### config.mk
export PLATFORM = ihp-sg13g2
export DESIGN_NAME = fifo_word_packer_flat
export DESIGN_NICKNAME = d
export VERILOG_FILES = /design/src/rtl/fifo_word_packer_pkg.sv /design/src/rtl/fifo_word_packer_if.sv /design/src/rtl/fifo_word_packer_idle_timer.sv /design/src/rtl/fifo_word_packer.sv /design/src/flat_wrapper.sv
export SDC_FILE = /design/constraint.sdc
export NUM_CORES = 1
export LEC_CHECK = 0
export ABC_CLOCK_PERIOD_IN_PS = 1100
export BUFFER_PORTS_ARGS = -buffer_cell sg13g2_buf_2
export CORE_MARGIN = 17
export CORE_UTILIZATION = 40
export CTS_BUF_LIST = sg13g2_buf_8
export DETAILED_ROUTE_END_ITERATION = 6
export PLACE_DENSITY_LB_ADDON = 0.12
export SETUP_SLACK_MARGIN = 0.5
export SYNTH_ARGS = -nofsm -noshare
export SYNTH_HDL_FRONTEND = slang
export SYNTH_HIERARCHICAL = 1
export SYNTH_SLANG_ARGS = --single-unit
export TNS_END_PERCENT = 1
### constraint.sdc
create_clock -name clk -period 1.1 [get_ports clk]
set_input_delay 0.055 -clock clk [delete_from_list [all_inputs] [get_ports clk]]
set_output_delay 0.055 -clock clk [all_outputs]
set_load 0.02 [all_outputs]
### src/rtl/fifo_word_packer_pkg.sv
// Shared types and width helpers for the fifo word packer.
//   packer_state_t : FILL collects narrow words, HOLD presents a packed beat.
//   cnt_width      : bits needed to hold a count in 0..n.
//   lane_width     : bits needed to index one of n lanes.
package packer_pkg;

  typedef enum logic {
    FILL = 1'b0,
    HOLD = 1'b1
  } packer_state_t;

  function automatic int cnt_width(input int n);
    return $clog2(n + 1);
  endfunction

  function automatic int lane_width(input int n);
    return (n < 2) ? 1 : $clog2(n);
  endfunction

endpackage

### src/rtl/fifo_word_packer_if.sv
// Bus bundle between a show-ahead fifo, the packer, and the wide consumer.
//   fifo_data/fifo_valid : fifo head word and non-empty flag
//   fifo_ren             : pop request back to the fifo
//   flush                : request emission of the current partial beat
//   out_data/out_keep/out_last/out_valid/out_ready : wide valid/ready beat
// modport slave  : the packer side
// modport master : the environment driving the fifo side and consuming beats
interface fifo_word_packer_if #(
  parameter int IN_W  = 8,
  parameter int RATIO = 4
);

  logic [IN_W-1:0]       fifo_data;
  logic                  fifo_valid;
  logic                  fifo_ren;
  logic                  flush;
  logic [IN_W*RATIO-1:0] out_data;
  logic [RATIO-1:0]      out_keep;
  logic                  out_last;
  logic                  out_valid;
  logic                  out_ready;

  modport slave (
    input  fifo_data, fifo_valid, flush, out_ready,
    output fifo_ren, out_data, out_keep, out_last, out_valid
  );

  modport master (
    output fifo_data, fifo_valid, flush, out_ready,
    input  fifo_ren, out_data, out_keep, out_last, out_valid
  );

endinterface

### src/rtl/fifo_word_packer_idle_timer.sv
// Idle counter for the packer auto-flush.
//   clk, rst_n : clock, asynchronous active-low reset
//   clr        : restart the count (any pop, or not collecting)
//   en         : one more idle cycle
//   expire     : single-cycle pulse on the TIMEOUT-th consecutive idle cycle
// Only instantiated when PACKER_TIMEOUT_EN is defined.
module packer_idle_timer
  import packer_pkg::*;
#(
  parameter int TIMEOUT = 16
) (
  input  logic clk,
  input  logic rst_n,
  input  logic clr,
  input  logic en,
  output logic expire
);

  localparam int TW = cnt_width(TIMEOUT);

  logic [TW-1:0] idle_q, idle_d;

  // Fires in the same cycle the TIMEOUT-th idle cycle is counted.
  assign expire = en & ~clr & (idle_q == TW'(TIMEOUT - 1));

  always_comb begin
    idle_d = idle_q;
    if (clr || expire) begin
      idle_d = '0;
    end else if (en) begin
      idle_d = idle_q + TW'(1);
    end
  end

  always_ff @(posedge clk or negedge rst_n) begin
    if (!rst_n) begin
      idle_q <= '0;
    end else begin
      idle_q <= idle_d;
    end
  end

endmodule

### src/rtl/fifo_word_packer.sv
// Drain stage behind a show-ahead fifo: pops IN_W-bit words and packs RATIO
// of them into one wide beat on a valid/ready interface. Partial beats leave
// on flush (and, with PACKER_TIMEOUT_EN defined, on an idle timeout) with
// out_last=1 and a lane keep mask.
// Ports:
//   clk, rst_n : clock, asynchronous active-low reset
//   bus        : fifo_word_packer_if.slave (fifo head/pop, flush, wide beat)
// Config macro: PACKER_TIMEOUT_EN enables the idle auto-flush timer.
module fifo_word_packer
  import packer_pkg::*;
#(
  parameter int IN_W    = 8,
  parameter int RATIO   = 4,
  parameter int TIMEOUT = 16
) (
  input  logic              clk,
  input  logic              rst_n,
  fifo_word_packer_if.slave bus
);

  localparam int CNT_W = cnt_width(RATIO);
  localparam int OUT_W = IN_W * RATIO;

  if (RATIO < 2 || TIMEOUT < 1) begin : g_param_check
    $error("fifo_word_packer: RATIO must be >= 2 and TIMEOUT >= 1");
  end

  packer_state_t    state_q, state_d;
  logic [CNT_W-1:0] cnt_q, cnt_d;
  logic [CNT_W-1:0] cnt_inc;
  logic [OUT_W-1:0] data_q, data_d;
  logic [RATIO-1:0] keep_q, keep_d;
  logic             last_q, last_d;
  logic             flush_pend_q, flush_pend_d;
  logic             pop;
  logic             expire;
  logic             flush_req;
  logic             take;

  // Gated with rst_n so the fifo is never popped while held in reset.
  assign pop          = rst_n & bus.fifo_valid & ((state_q == FILL) | bus.out_ready);
  assign bus.fifo_ren = pop;

`ifdef PACKER_TIMEOUT_EN
  logic idle_en;
  logic idle_clr;

  assign idle_en  = (state_q == FILL) & (cnt_q != '0) & ~pop;
  assign idle_clr = pop | (state_q != FILL);

  packer_idle_timer #(
    .TIMEOUT(TIMEOUT)
  ) u_idle_timer (
    .clk   (clk),
    .rst_n (rst_n),
    .clr   (idle_clr),
    .en    (idle_en),
    .expire(expire)
  );
`else
  assign expire = 1'b0;
`endif

  assign cnt_inc = cnt_q + CNT_W'(1);

  always_comb begin
    state_d      = state_q;
    cnt_d        = cnt_q;
    data_d       = data_q;
    keep_d       = keep_q;
    last_d       = last_q;
    flush_pend_d = flush_pend_q;
    flush_req    = bus.flush | flush_pend_q | expire;
    take         = 1'b0;

    case (state_q)
      FILL: begin
        // A pending flush is consumed here whether or not it closes a beat.
        flush_pend_d = 1'b0;
        take         = flush_req & ((cnt_q != '0) | pop);
        if (pop) begin
          for (int unsigned k = 0; k < RATIO; k++) begin
            if (cnt_q == CNT_W'(k)) begin
              data_d[k*IN_W +: IN_W] = bus.fifo_data;
              keep_d[k]              = 1'b1;
            end
          end
          cnt_d = cnt_inc;
        end
        if ((pop && (cnt_inc == CNT_W'(RATIO))) || take) begin
          state_d = HOLD;
          last_d  = take;
        end
      end

      HOLD: begin
        if (bus.flush) begin
          flush_pend_d = 1'b1;
        end
        if (bus.out_ready) begin
          // Accept and restart; unused lanes are zeroed so partial beats read 0.
          state_d = FILL;
          data_d  = '0;
          keep_d  = '0;
          last_d  = 1'b0;
          cnt_d   = '0;
          if (pop) begin
            data_d[IN_W-1:0] = bus.fifo_data;
            keep_d[0]        = 1'b1;
            cnt_d            = CNT_W'(1);
          end
        end
      end

      default: ;
    endcase
  end

  always_ff @(posedge clk or negedge rst_n) begin
    if (!rst_n) begin
      state_q      <= FILL;
      cnt_q        <= '0;
      data_q       <= '0;
      keep_q       <= '0;
      last_q       <= 1'b0;
      flush_pend_q <= 1'b0;
    end else begin
      state_q      <= state_d;
      cnt_q        <= cnt_d;
      data_q       <= data_d;
      keep_q       <= keep_d;
      last_q       <= last_d;
      flush_pend_q <= flush_pend_d;
    end
  end

  assign bus.out_data  = data_q;
  assign bus.out_keep  = keep_q;
  assign bus.out_last  = last_q;
  assign bus.out_valid = (state_q == HOLD);

endmodule

### src/flat_wrapper.sv
// flat-port wrapper written by rule: the top's interface ports become plain ports
module fifo_word_packer_flat import packer_pkg::*;
#(
  parameter int IN_W    = 8,
  parameter int RATIO   = 4,
  parameter int TIMEOUT = 16
)
  (clk, rst_n, bus_fifo_data, bus_fifo_valid, bus_flush, bus_out_ready, bus_fifo_ren, bus_out_data, bus_out_keep, bus_out_last, bus_out_valid);
  fifo_word_packer_if #(.IN_W(IN_W), .RATIO(RATIO)) bus_i ();
  input  logic clk;
  input  logic rst_n;
  input wire logic [$bits(bus_i.fifo_data)-1:0] bus_fifo_data;
  input wire logic [$bits(bus_i.fifo_valid)-1:0] bus_fifo_valid;
  input wire logic [$bits(bus_i.flush)-1:0] bus_flush;
  input wire logic [$bits(bus_i.out_ready)-1:0] bus_out_ready;
  output wire logic [$bits(bus_i.fifo_ren)-1:0] bus_fifo_ren;
  output wire logic [$bits(bus_i.out_data)-1:0] bus_out_data;
  output wire logic [$bits(bus_i.out_keep)-1:0] bus_out_keep;
  output wire logic [$bits(bus_i.out_last)-1:0] bus_out_last;
  output wire logic [$bits(bus_i.out_valid)-1:0] bus_out_valid;
  assign bus_i.fifo_data = bus_fifo_data;
  assign bus_i.fifo_valid = bus_fifo_valid;
  assign bus_i.flush = bus_flush;
  assign bus_i.out_ready = bus_out_ready;
  assign bus_fifo_ren = bus_i.fifo_ren;
  assign bus_out_data = bus_i.out_data;
  assign bus_out_keep = bus_i.out_keep;
  assign bus_out_last = bus_i.out_last;
  assign bus_out_valid = bus_i.out_valid;
  fifo_word_packer #(.IN_W(IN_W), .RATIO(RATIO), .TIMEOUT(TIMEOUT)) u_core (.clk(clk), .rst_n(rst_n), .bus(bus_i));
endmodule
-- Word level (Yosys, flattened, before mapping)
Cells that the tools add are included.
- bits in registers: 42
- input bits: 13
- output and inout port bits: 39
- word-level logic and storage cells: 70
- $add $sub $neg: 1
- equal/unequal tests: 12
- multiplexer cells: 28
- bitwise gates (word level): 7
- reductions and logical operators: 10
- operator list (kind ; count):
    32-bit 2-to-1 mux ; 2
    32-bit case mux with 2 select lines ; 1
    8-bit 2-to-1 mux ; 5
    2-bit != test (second input constant) ; 7
    3-bit AND reduction ; 4
    1-bit 2-to-1 mux ; 11
    4-bit 2-to-1 mux ; 2
    4-bit case mux with 2 select lines ; 1
    3-bit by 2-bit == test with 1-bit output (second input constant) ; 2
    3-bit 2-to-1 mux ; 2
    1-bit case mux with 2 select lines ; 3
    3-bit case mux with 2 select lines ; 1
    2-bit AND reduction ; 2
    3-bit by 1-bit adder with 3-bit output (second input constant) ; 1
    1-bit bitwise AND ; 3
    3-bit by 1-bit == test with 1-bit output (second input constant) ; 1
    3-bit == test (second input constant) ; 1
    3-bit zero test ; 1
    1-bit bitwise OR ; 3
    3-bit nonzero test ; 1
    2-bit by 1-bit != test with 1-bit output (second input constant) ; 1
    1-bit logical AND ; 1
    1-bit logical OR ; 1
    1-bit NOT ; 1

-- Depth between registers and ports, before layout
Gate-level depths: netlist of the first run.
- depth in word-level cells: 8
- depth in mapped cells: 5
- mapped depth without buffers: 3

-- Worst setup path after synthesis of the first run
OpenSTA, ideal clock, no wires.
- path kind: reg-to-reg
- from: register u_core.state_q (netlist: u_core/bus.out_valid)
- to: register u_core.data_q[11] (netlist: u_core/bus.out_data[11])
- setup time: 122 ps
- data arrival time: 796 ps
- data required time: 978 ps
- setup slack: 183 ps
- cell stages (with the launch flop): 6
- path buffers: 2
- period minus slack after synthesis: 917 ps
- path through: dfrbpq_1 > buf_2 > nand2_2 > buf_1 > and2_1 > mux2_1
- cells in the longest elaborated chain, start to end: 5
- elaborated cells between the ends (all ways): 8
- those cells by class: eq/ne: 3; mux: 1; bitwise: 3; reduce/logical: 1
- ends and longest elaborated chain (element ; RTL line ; text):
    start, declared ; fifo_word_packer.sv:28 ; packer_state_t state_q, state_d;
    start signal, assigned ; fifo_word_packer.sv:128 ; state_q <= state_d;
    1-bit NOT ; fifo_word_packer.sv:41, fifo_word_packer.sv:76 ;
    1-bit bitwise OR ; fifo_word_packer.sv:41 ; assign pop = rst_n & bus.fifo_valid & ((state_q == FILL) | bus.out_ready);
    1-bit bitwise AND ; fifo_word_packer.sv:41 ;
    2-bit by 1-bit != test with 1-bit output (no line) ; -- ;
    3-bit AND reduction (no line) ; -- ;
    end signal, assigned ; fifo_word_packer.sv:130 ; data_q <= data_d;
    end, declared ; fifo_word_packer.sv:31 ; logic [OUT_W-1:0] data_q, data_d;
Several ways; a longest one is shown, not always the timed one.
A chain may end at the register's enable or synchronous reset.

-- Worst setup path in the final report of the first run
- from: register u_core.cnt_q[1]
- to: register u_core.data_q[27] (netlist: u_core/bus.out_data[27])
- cells in the longest elaborated chain, start to end: 3
- ends and longest elaborated chain (element ; RTL line ; text):
    start, declared ; fifo_word_packer.sv:29 ; logic [CNT_W-1:0] cnt_q, cnt_d;
    start signal, assigned ; fifo_word_packer.sv:129 ; cnt_q <= cnt_d;
    3-bit by 2-bit == test with 1-bit output ; fifo_word_packer.sv:83 ; if (cnt_q == CNT_W'(k)) begin
    2-bit != test (no line) ; -- ;
    3-bit AND reduction (no line) ; -- ;
Every way passes these cells.

==> run_results.csv, run 1 <==
group,metric,value,unit
final_layout,final_cells,285,
placed_design,post-dp-hpwl,5640,microns
detailed_routing,first_iter_violations,79,
setup_path,arrival,0.95,ns
timing,fin_skew,0.00417,ns
setup_path,setup.worst_path.class,"flip-flop to flip-flop",
final_layout,synthToLayoutAreaGrowth,22.7,%
logic_synthesis,synthesis.area,0.00378,sq mm
hold_path,hold_class,"input pin to flip-flop",
timing,period_minus_slack,0.893,ns
detailed_routing,top_layer_used,"Metal4",
clock_network,numCtsBuffers,9,
global_routing,grt_pass1_wl,11800,microns
logic_synthesis,synthCells,201,
logic_synthesis,ys.warnings.count,4,
die,core_area,0.00912,sq mm
clock_network,cts_tree,"done",
die,taps,0,
detailed_routing,drc,0,
global_routing,grt_max_degree,9,
setup_path,reg2reg_slack,0.21,ns
status,status,"finished clean",
global_routing,gr-total-overflow,0,
global_routing,antenna_found_initial,0,
clock_network,clk_latency,0.17,ns
final_layout,nets,293,
detailed_routing,wl_per_cell,25.9,microns
detailed_routing,wl_metal4,66,microns
timing,hold_viol,0,
setup_path,timing.rr.end,"u_core/bus.out_data[27]",
detailed_routing,ant_nets,0,
setup_path,worst_setup_path_start_kind,"flip-flop",
setup_path,cpMaxStageDelayCell,"dfrbpq_2",
timing,slew_headroom,90.8,%
timing,finalCritPeriodShare,81.1,%
run,drv_cap,0,
power,p_leak,306,nW
timing,rsz0062_at_grt,"true",
detailed_routing,finalWirelength,7380,microns
setup_path,critical_path.max_stage_delay,0.22,ns
detailed_routing,dr_wl_metal3,3680,microns
placed_design,dpl.cell_count,266,
die,rows,25,
clock_network,clk_pin_slew,0.03,ns
timing,hold_slack,0.106,ns
final_layout,diodes,0,
timing,fanout_violations,0,
timing,tightestPinTransition,0.230,ns
clock_network,cts.path.max_buffers,2,
placed_design,placed_cell_area,0.00433,sq mm
setup_path,worstPathCellList,"nand4_1, or2_1, buf_8, mux2_1",
die,dieArea,0.0172,sq mm
final_layout,drive_above_1_share,26.3,%
global_routing,grt_use_total,6.20,%
placed_design,port_buffers,51,
placed_design,gp_congestion,0.487,
die,die_x,131,microns
setup_path,cp_data_required_time,1.15,ns
timing,finalSetupViolations,0,
die,pin_count,52,
logic_synthesis,synth_fp_nets,214,
detailed_routing,vias,1661,
clock_network,cts-hold-fix-buffers,0,
logic_synthesis,synth-seq-cells,42,
power,p_per_area,1250,mW/mm^2
setup_path,crit_path_end,"u_core/bus.out_data[27]",
die,initial_core_util,41.5,%
logic_synthesis,ys_seq_area_share,54.4,%
setup_path,worstSetupStartpoint,"u_core/cnt_q[1]",
timing,finalMaxSlewViolations,0,
detailed_routing,via_per_inst,5.83,
final_layout,design_area,0.00464,sq mm
setup_path,end_kind,"flip-flop",
logic_synthesis,synth_area_per_cell,18.8,sq um
detailed_routing,dr.pass1.iters,4,
logic_synthesis,synth_cell_types,28,
clock_network,cts_sinks,42,
final_layout,fillerInstances,530,
timing,setup_tns,0,ns
final_layout,post-route-util,50.9,%
global_routing,grt_pass1_vias,1791,
setup_path,crit_fanout,8,
clock_network,ctsRootBufferMaster,"buf_8",
clock_network,h-tree-depth,3,
setup_path,reg2regPathDepth,4,
power,max-vdd-ir-drop,0.0205,V
detailed_routing,wl_metal2,3630,microns
timing,fmax,1.12,GHz
die,die-height,131,microns
setup_path,r2r_start,"u_core/cnt_q[1]",
==> registers in the layout (all words and copies together) (netlist names) <==
| register | flops |
|---|---|
| u_core/bus.out_valid | 1 |
| u_core/cnt_q | 3 |
| u_core/bus.out_keep | 4 |
| u_core/bus.out_last | 1 |
| u_core/bus.out_data | 32 |
| u_core/flush_pend_q | 1 |
==> metal layers <==
layer,up-vias,track usage [%]
Metal5,-,0
Metal4,0,0
Metal3,12,10.7
Metal2,750,14.5
Metal1,899,-
==> synth_stat cells, drive strengths merged <==
master	count	area (sq um)
or4	1	16.3
nor3	1	16.3
nand3	3	27.2
xor2	1	14.5
a221oi	1	14.5
nand2b	1	9.07
nor2b	10	90.7
nand4	2	21.8
a21oi	19	172
nor2	3	21.8
nand2	5	39.9
or2	3	27.2
buf	14	131
inv	7	38.1
mux2	24	435
a22oi	10	108
dfrbpq	42	2060
or3	2	27.2
and3	8	102
nand3b	1	12.7
o21ai	15	136
and2	26	236
a21o	2	25.4
==> power breakdown <==
group | switching [mW] | total (mW) | internal, mW
logic | 0.919 | 1.72 | 0.796
clock network | 0.412 | 1.03 | 0.620
registers | 0.229 | 3.05 | 2.82
==> critical path, delay by kind of cell, from the launching register on <==
kind | cells | cell delay [ns]
muxes | 1 | 0.14
buffers and inverters | 1 | 0.10
DFF | 1 | 0.22
and+or+nand+nor | 2 | 0.32
==> repair_timing <==
item / CTS / global route
setup endpoints to repair: 67 / 72
pin swaps: 2 / 0
gates resized for setup: 9 / 0
setup buffers: 3 / 0
==> cell type report <==
class | instances | area, sq um | area share (%)
clock buffers | 9 | 212 | 4.58
clock inverters | 7 | 38.1 | 0.821
inverters | 7 | 38.1 | 0.821
multi-input cells | 138 | 1560 | 33.6
flip-flops and latches | 42 | 2060 | 44.5
repair buffers | 82 | 728 | 15.7
==> layout by cell type (no fill, tap or decap), types with 3 or more instances in the layout <==
master,synthesis,routed
buf_1,9,25
buf_8,1,11
nand3_1,3,3
and3_1,8,8
nor2b_1,10,9
and2_1,26,26
buf_2,3,55
nand2_1,4,4
a21oi_1,19,19
a22oi_1,10,10
inv_1,7,14
or2_1,3,3
dfrbpq_1,42,38
mux2_1,24,24
nor2_1,3,3
dfrbpq_2,0,4
o21ai_1,15,15
==> stage by stage <==
step	setup slack, ns	power (mW)
6_report	0.207	5.80
5_1_grt	0.158	6.13
4_1_cts	0.205	5.85
3_5_place_dp	0.133	4.77
3_3_place_gp	0.154	4.76
2_1_floorplan	0.234	4.15
==> cell families (layout without fill, tap and decap cells) <==
logic type / after synthesis / count (layout) / share of synthesized area (%)
AO/OA/AOI/OAI: 47 / 47 / 12.1
XOR/XNOR: 1 / 1 / 0.384
buffers and inverters: 21 / 105 / 4.46
flip-flops: 42 / 42 / 54.4
multiplexers: 24 / 24 / 11.5
AND/OR/NAND/NOR: 66 / 66 / 17.1
==> how the worst min path moves through the flow <==
stage          cells after the start        startpoint  slack [ns]                 endpoint
2_1_floorplan                      0             rst_n        0.15   u_core/bus.out_data[0]
3_3_place_gp                       2  bus_fifo_data[3]        0.28  u_core/bus.out_data[27]
3_5_place_dp                       2  bus_fifo_data[0]        0.29  u_core/bus.out_data[24]
4_1_cts                            2  bus_fifo_data[7]        0.10  u_core/bus.out_data[31]
5_1_grt                            2  bus_fifo_data[2]        0.10  u_core/bus.out_data[26]
6_report                           2  bus_fifo_data[2]        0.11  u_core/bus.out_data[26]
Note: power is estimated with default switching activity, not from simulation.
==> inputs of run 2 (changes only) <==
Settings changed: ABC_CLOCK_PERIOD_IN_PS 1100 to 800.
Clock period 1.1 ns to 0.8 ns, I/O delays scaled along.
==> run 2 against run 1 <==
  * The flow now finishes with violations (setup timing)
  * Total power up 56%
  * Utilization grew 8.0 points
  * Final cell count rose by 7.0%
  * Non-clock buffer count grew 20
==> run_results.csv, run 2 (same netlist as run 1, synthesis figures left out) <==
group,metric,value,unit
status,status,"complete, but fails checks",
status,violations,"setup timing",
timing,tightestPinTransition,0.153,ns
timing,period_minus_slack,0.878,ns
setup_path,worst_setup_path_start_kind,"flip-flop",
final_layout,layout_commonest_cell,"buf_2",
setup_path,crit_cells,4,
detailed_routing,ant_nets,0,
placed_design,port_buffers,51,
placed_design,post-dp-hpwl,5820,microns
setup_path,reg2regPathDepth,4,
power,p_leak,285,nW
timing,rsz0062_at_grt,"true",
clock_network,cts_sinks,42,
die,dieArea,0.0172,sq mm
timing,finalSetupViolations,37,
global_routing,antenna_found_initial,0,
detailed_routing,drc,0,
die,initial_core_util,41.5,%
setup_path,timing.rr.end,"u_core/bus.out_data[20]",
final_layout,largest_register_ffs,32,
final_layout,post-route-util,58.9,%
timing,fanout_violations,0,
clock_network,h-tree-depth,3,
global_routing,grt_max_degree,9,
setup_path,cpMaxStageDelayCell,"or4_2",
run,drv_cap,0,
timing,fmax,1.14,GHz
final_layout,layout_common_cells,"buf_2 (42), buf_8 (38), dfrbpq_1 (27)",
setup_path,reg2reg_slack,-0.08,ns
setup_path,crit_path_end,"u_core/bus.out_data[20]",
power,max-vdd-ir-drop,0.0142,V
clock_network,clk_pin_slew,0.03,ns
global_routing,grt_use_total,6.44,%
setup_path,worstPathCellList,"buf_1, or4_2, buf_8, mux2_1",
final_layout,nets,313,
setup_path,arrival,0.93,ns
placed_design,gp_congestion,0.483,
global_routing,gr-total-overflow,0,
detailed_routing,via_per_inst,5.76,
clock_network,ctsRootBufferMaster,"buf_8",
die,die_x,131,microns
setup_path,worstSetupStartpoint,"u_core/cnt_q[0]",
setup_path,r2r_start,"u_core/cnt_q[0]",
setup_path,setup.worst_path.class,"flip-flop to flip-flop",
die,core_area,0.00912,sq mm
die,die-height,131,microns
timing,fin_skew,0.00206,ns
setup_path,cp_data_required_time,0.85,ns
setup_path,end_kind,"flip-flop",
timing,finalMaxSlewViolations,0,
detailed_routing,wl_per_cell,25.4,microns
clock_network,numCtsBuffers,9,
detailed_routing,vias,1757,
clock_network,clk_latency,0.17,ns
clock_network,cts.path.max_buffers,2,
hold_path,hold_class,"input pin to flip-flop",
detailed_routing,dr.pass1.iters,4,
die,pin_count,52,
timing,finalCritPeriodShare,110,%
detailed_routing,finalWirelength,7750,microns
die,rows,25,
power,p_per_area,1690,mW/mm^2
die,taps,0,
timing,hold_viol,0,
final_layout,drive_above_1_share,35.7,%
timing,setup_ws,-0.0780,ns
setup_path,crit_family,"simple AND/OR/NAND/NOR gates",
global_routing,grt_pass1_wl,12300,microns
final_layout,synthToLayoutAreaGrowth,42.0,%
clock_network,cts_tree,"done",
final_layout,diodes,0,
timing,slew_headroom,93.9,%
hold_path,hp-start,"bus_fifo_data[4]",
setup_path,crit_fanout,7,
global_routing,grt_pass1_vias,1910,
detailed_routing,first_iter_violations,65,
placed_design,place_ws,-0.0632,ns
setup_path,critical_path.max_stage_delay,0.26,ns
clock_network,cts-hold-fix-buffers,0,
setup_path,crit_buf_inv,2,
run 2: cell count changes in the layout (fill, tap and decap cells not counted), sizes merged:
cell | before | now
buf | 91 | 111
run 2: what timing repair did:
action,in CTS,in global routing
setup buffers,2,2
endpoints found under the setup margin,117,81
pin swaps,16,8
gates resized for setup,59,9
run 2: final cells by class:
type                            count  area (sq um)
Clock inverter                      7          38.1
Fill cell                         465          3750
Clock buffer                        9           212
Sequential cell                    42          2080
Timing Repair Buffer              102          1420
Multi-Input combinational cell    138          1580
Inverter                            7          38.1
run 2: worst min-delay path by stage:
stage | depth (start not counted) | slack (ns) | end
floorplan | 0 | 0.14 | u_core/bus.out_data[0]
global placement | 2 | 0.27 | u_core/bus.out_data[16]
detailed placement | 2 | 0.27 | u_core/bus.out_data[28]
CTS | 2 | 0.08 | u_core/bus.out_data[28]
global route | 2 | 0.08 | u_core/bus.out_data[27]
finish | 2 | 0.09 | u_core/bus.out_data[12]
run 2: per-stage QoR:
step / power, mW / setup TNS (ns) / instances / hold WS [ns] / instance area (sq um)
final: 9.05 / -1.79 / 305 / 0.0872 / 5370
after floorplan: 5.71 / -1.03 / 201 / 0.137 / 3800
after global routing: 9.50 / -3.46 / 305 / 0.0816 / 5370
after CTS: 9.03 / -1.79 / 303 / 0.0783 / 5320
after global placement: 6.79 / -2.07 / 285 / 0.267 / 4550
after detailed placement: 6.80 / -1.86 / 285 / 0.266 / 4550
run 2: per-layer routing:
metal   routed length [microns]  share of wire (%)  GRT usage [%]
Metal2                     3910                 51           15.0
Metal3                     3810                 49           11.2
Metal5                        0                  0              0
Metal4                       25               0.32              0
run 2: report_power, final:
| group | internal, mW | switching (mW) | total (mW) |
|---|---|---|---|
| Clock | 0.853 | 0.578 | 1.43 |
| Sequential | 3.93 | 0.372 | 4.30 |
| Combinational | 1.90 | 1.42 | 3.32 |
==> inputs of run 3 (changes only) <==
Settings changed: BUFFER_PORTS_ARGS -buffer_cell sg13g2_buf_2 to unset, DONT_BUFFER_PORTS set to 1.
==> run 3 against run 2 <==
  * The flow finishes with violations (hold timing, setup timing)
  * Via count down 10%
  * Clock-buffer cell count is the same
  * Flip-flop and latch count stayed put
  * Total power shrank 5.8%
  * Highest routed layer unchanged
  * Design area down 15%
  * Sequential share of layout area is 7.7 points higher
==> run_results.csv, run 3 (same netlist as run 1, synthesis figures left out) <==
group,metric,value,unit
status,status,"complete, but fails checks",
status,violations,"hold timing, setup timing",
final_layout,drive_above_1_share,34.0,%
die,taps,0,
timing,rsz0062_at_grt,"true",
setup_path,worstPathCellList,"nand4_1, or2_1, buf_4, mux2_1",
global_routing,grt_use_total,6.30,%
placed_design,gp_congestion,0.481,
clock_network,ctsRootBufferMaster,"buf_8",
timing,finalCritPeriodShare,109,%
detailed_routing,wl_per_cell,31.0,microns
clock_network,h-tree-depth,3,
detailed_routing,dr_wl_metal3,3610,microns
final_layout,final_cells,244,
clock_network,numCtsBuffers,9,
global_routing,grt_max_degree,56,
power,p_leak,318,nW
detailed_routing,ant_nets,0,
clock_network,cts_tree,"done",
setup_path,reg2reg_slack,-0.07,ns
setup_path,timing.rr.end,"u_core/bus.out_data[27]",
timing,setup_ws,-0.0685,ns
setup_path,cp_data_required_time,0.85,ns
die,die_x,131,microns
die,dieArea,0.0172,sq mm
setup_path,reg2regPathDepth,4,
placed_design,port_buffers,0,
placed_design,post-dp-hpwl,5510,microns
timing,fanout_violations,0,
timing,slew_headroom,93.3,%
die,rows,25,
detailed_routing,wl_metal2,3880,microns
setup_path,r2r_start,"u_core/cnt_q[1]",
detailed_routing,dr.pass1.iters,4,
clock_network,clk_pin_slew,0.03,ns
setup_path,setup.worst_path.class,"flip-flop to flip-flop",
detailed_routing,finalWirelength,7560,microns
timing,hold_slack,-0.0324,ns
timing,period_minus_slack,0.869,ns
global_routing,grt_pass1_wl,12000,microns
global_routing,antenna_found_initial,0,
setup_path,worst_setup_path_start_kind,"flip-flop",
setup_path,crit_fanout,6,
die,core_area,0.00912,sq mm
clock_network,cts.path.max_buffers,2,
power,max-vdd-ir-drop,0.00939,V
clock_network,cts_sinks,42,
power,p_per_area,1860,mW/mm^2
timing,hold_viol,47,
final_layout,diodes,0,
setup_path,cpMaxStageDelayCell,"dfrbpq_2",
die,die-height,131,microns
final_layout,synthToLayoutAreaGrowth,20.9,%
clock_network,clk_latency,0.17,ns
final_layout,layout_commonest_cell,"dfrbpq_2",
final_layout,largest_register_ffs,32,
final_layout,layout_common_cells,"dfrbpq_2 (38), and2_1 (26), mux2_1 (24)",
detailed_routing,wl_metal4,73,microns
run,drv_cap,0,
timing,fmax,1.15,GHz
setup_path,critical_path.max_stage_delay,0.21,ns
detailed_routing,vias,1574,
detailed_routing,first_iter_violations,151,
die,pin_count,52,
global_routing,grt_pass1_vias,1679,
global_routing,gr-total-overflow,0,
timing,finalSetupViolations,29,
timing,finalMaxSlewViolations,0,
die,initial_core_util,41.5,%
timing,tightestPinTransition,0.169,ns
setup_path,end_kind,"flip-flop",
detailed_routing,drc,0,
power,p_total,8.53,mW
setup_path,arrival,0.92,ns
placed_design,dpl.cell_count,224,
hold_path,hold_class,"input pin to asynchronous set/reset pin",
timing,fin_skew,0.00207,ns
final_layout,nets,252,
detailed_routing,via_per_inst,6.45,
-- run 3: final cells by class --
type,instances,area [sq um]
Fill cell,515,4550
Clock inverter,7,38.1
Timing Repair Buffer,41,564
Multi-Input combinational cell,138,1590
Clock buffer,9,212
Inverter,7,38.1
Sequential cell,42,2130
-- run 3: worst max-delay path, delay by kind of cell (launching register included) --
kind                   cells  cell delay (ns)
buffers and inverters      1             0.10
multiplexers               1             0.13
AND/OR/NAND/NOR            2             0.31
flip-flops                 1             0.21
-- run 3: repair_timing --
item,4_1_cts,5_1_grt
resized for setup,56,14
setup buffers,4,0
gates cloned,0,0
setup endpoints to repair,81,81
pin swaps,16,5
hold endpoints to repair,28,24
-- run 3: stage by stage --
| step | TNS (ns) | utilization (%) | setup slack [ns] | cell area, sq um |
|---|---|---|---|---|
| floorplan | -1.03 | - | -0.0658 | 3800 |
| global placement | -1.35 | 43.9 | -0.102 | 4010 |
| detailed placement | -1.64 | 43.9 | -0.0825 | 4010 |
| CTS | -1.12 | 49.7 | -0.0536 | 4530 |
| global route | -3.12 | 50.1 | -0.125 | 4570 |
| finish | -1.35 | 50.1 | -0.0685 | 4570 |
-- run 3: how the worst max path moves through the flow --
stage / start / cells past startpoint / to / slack (ns)
after floorplan: u_core/cnt_q[0] / 4 / u_core/bus.out_data[24] / -0.07
after global placement: u_core/cnt_q[0] / 5 / u_core/bus.out_data[6] / -0.10
after detailed placement: u_core/bus.out_valid / 5 / u_core/bus.out_data[3] / -0.08
after CTS: u_core/bus.out_valid / 4 / u_core/bus.out_data[18] / -0.05
after global routing: u_core/cnt_q[1] / 4 / u_core/bus.out_data[31] / -0.12
final: u_core/cnt_q[1] / 4 / u_core/bus.out_data[27] / -0.07
-- run 3: power by group --
part           total [mW]  internal (mW)  switching (mW)
logic                2.49           1.44            1.04
clock network        1.42          0.853           0.565
registers            4.62           3.99           0.634
-- run 3: routing by layer --
layer	GRT usage, %	share of wire, %	vias to the layer above
Metal5	0	0	-
Metal4	0	0.97	0
Metal3	10.1	48	18
Metal2	15.8	51	743
Metal1	-	-	813
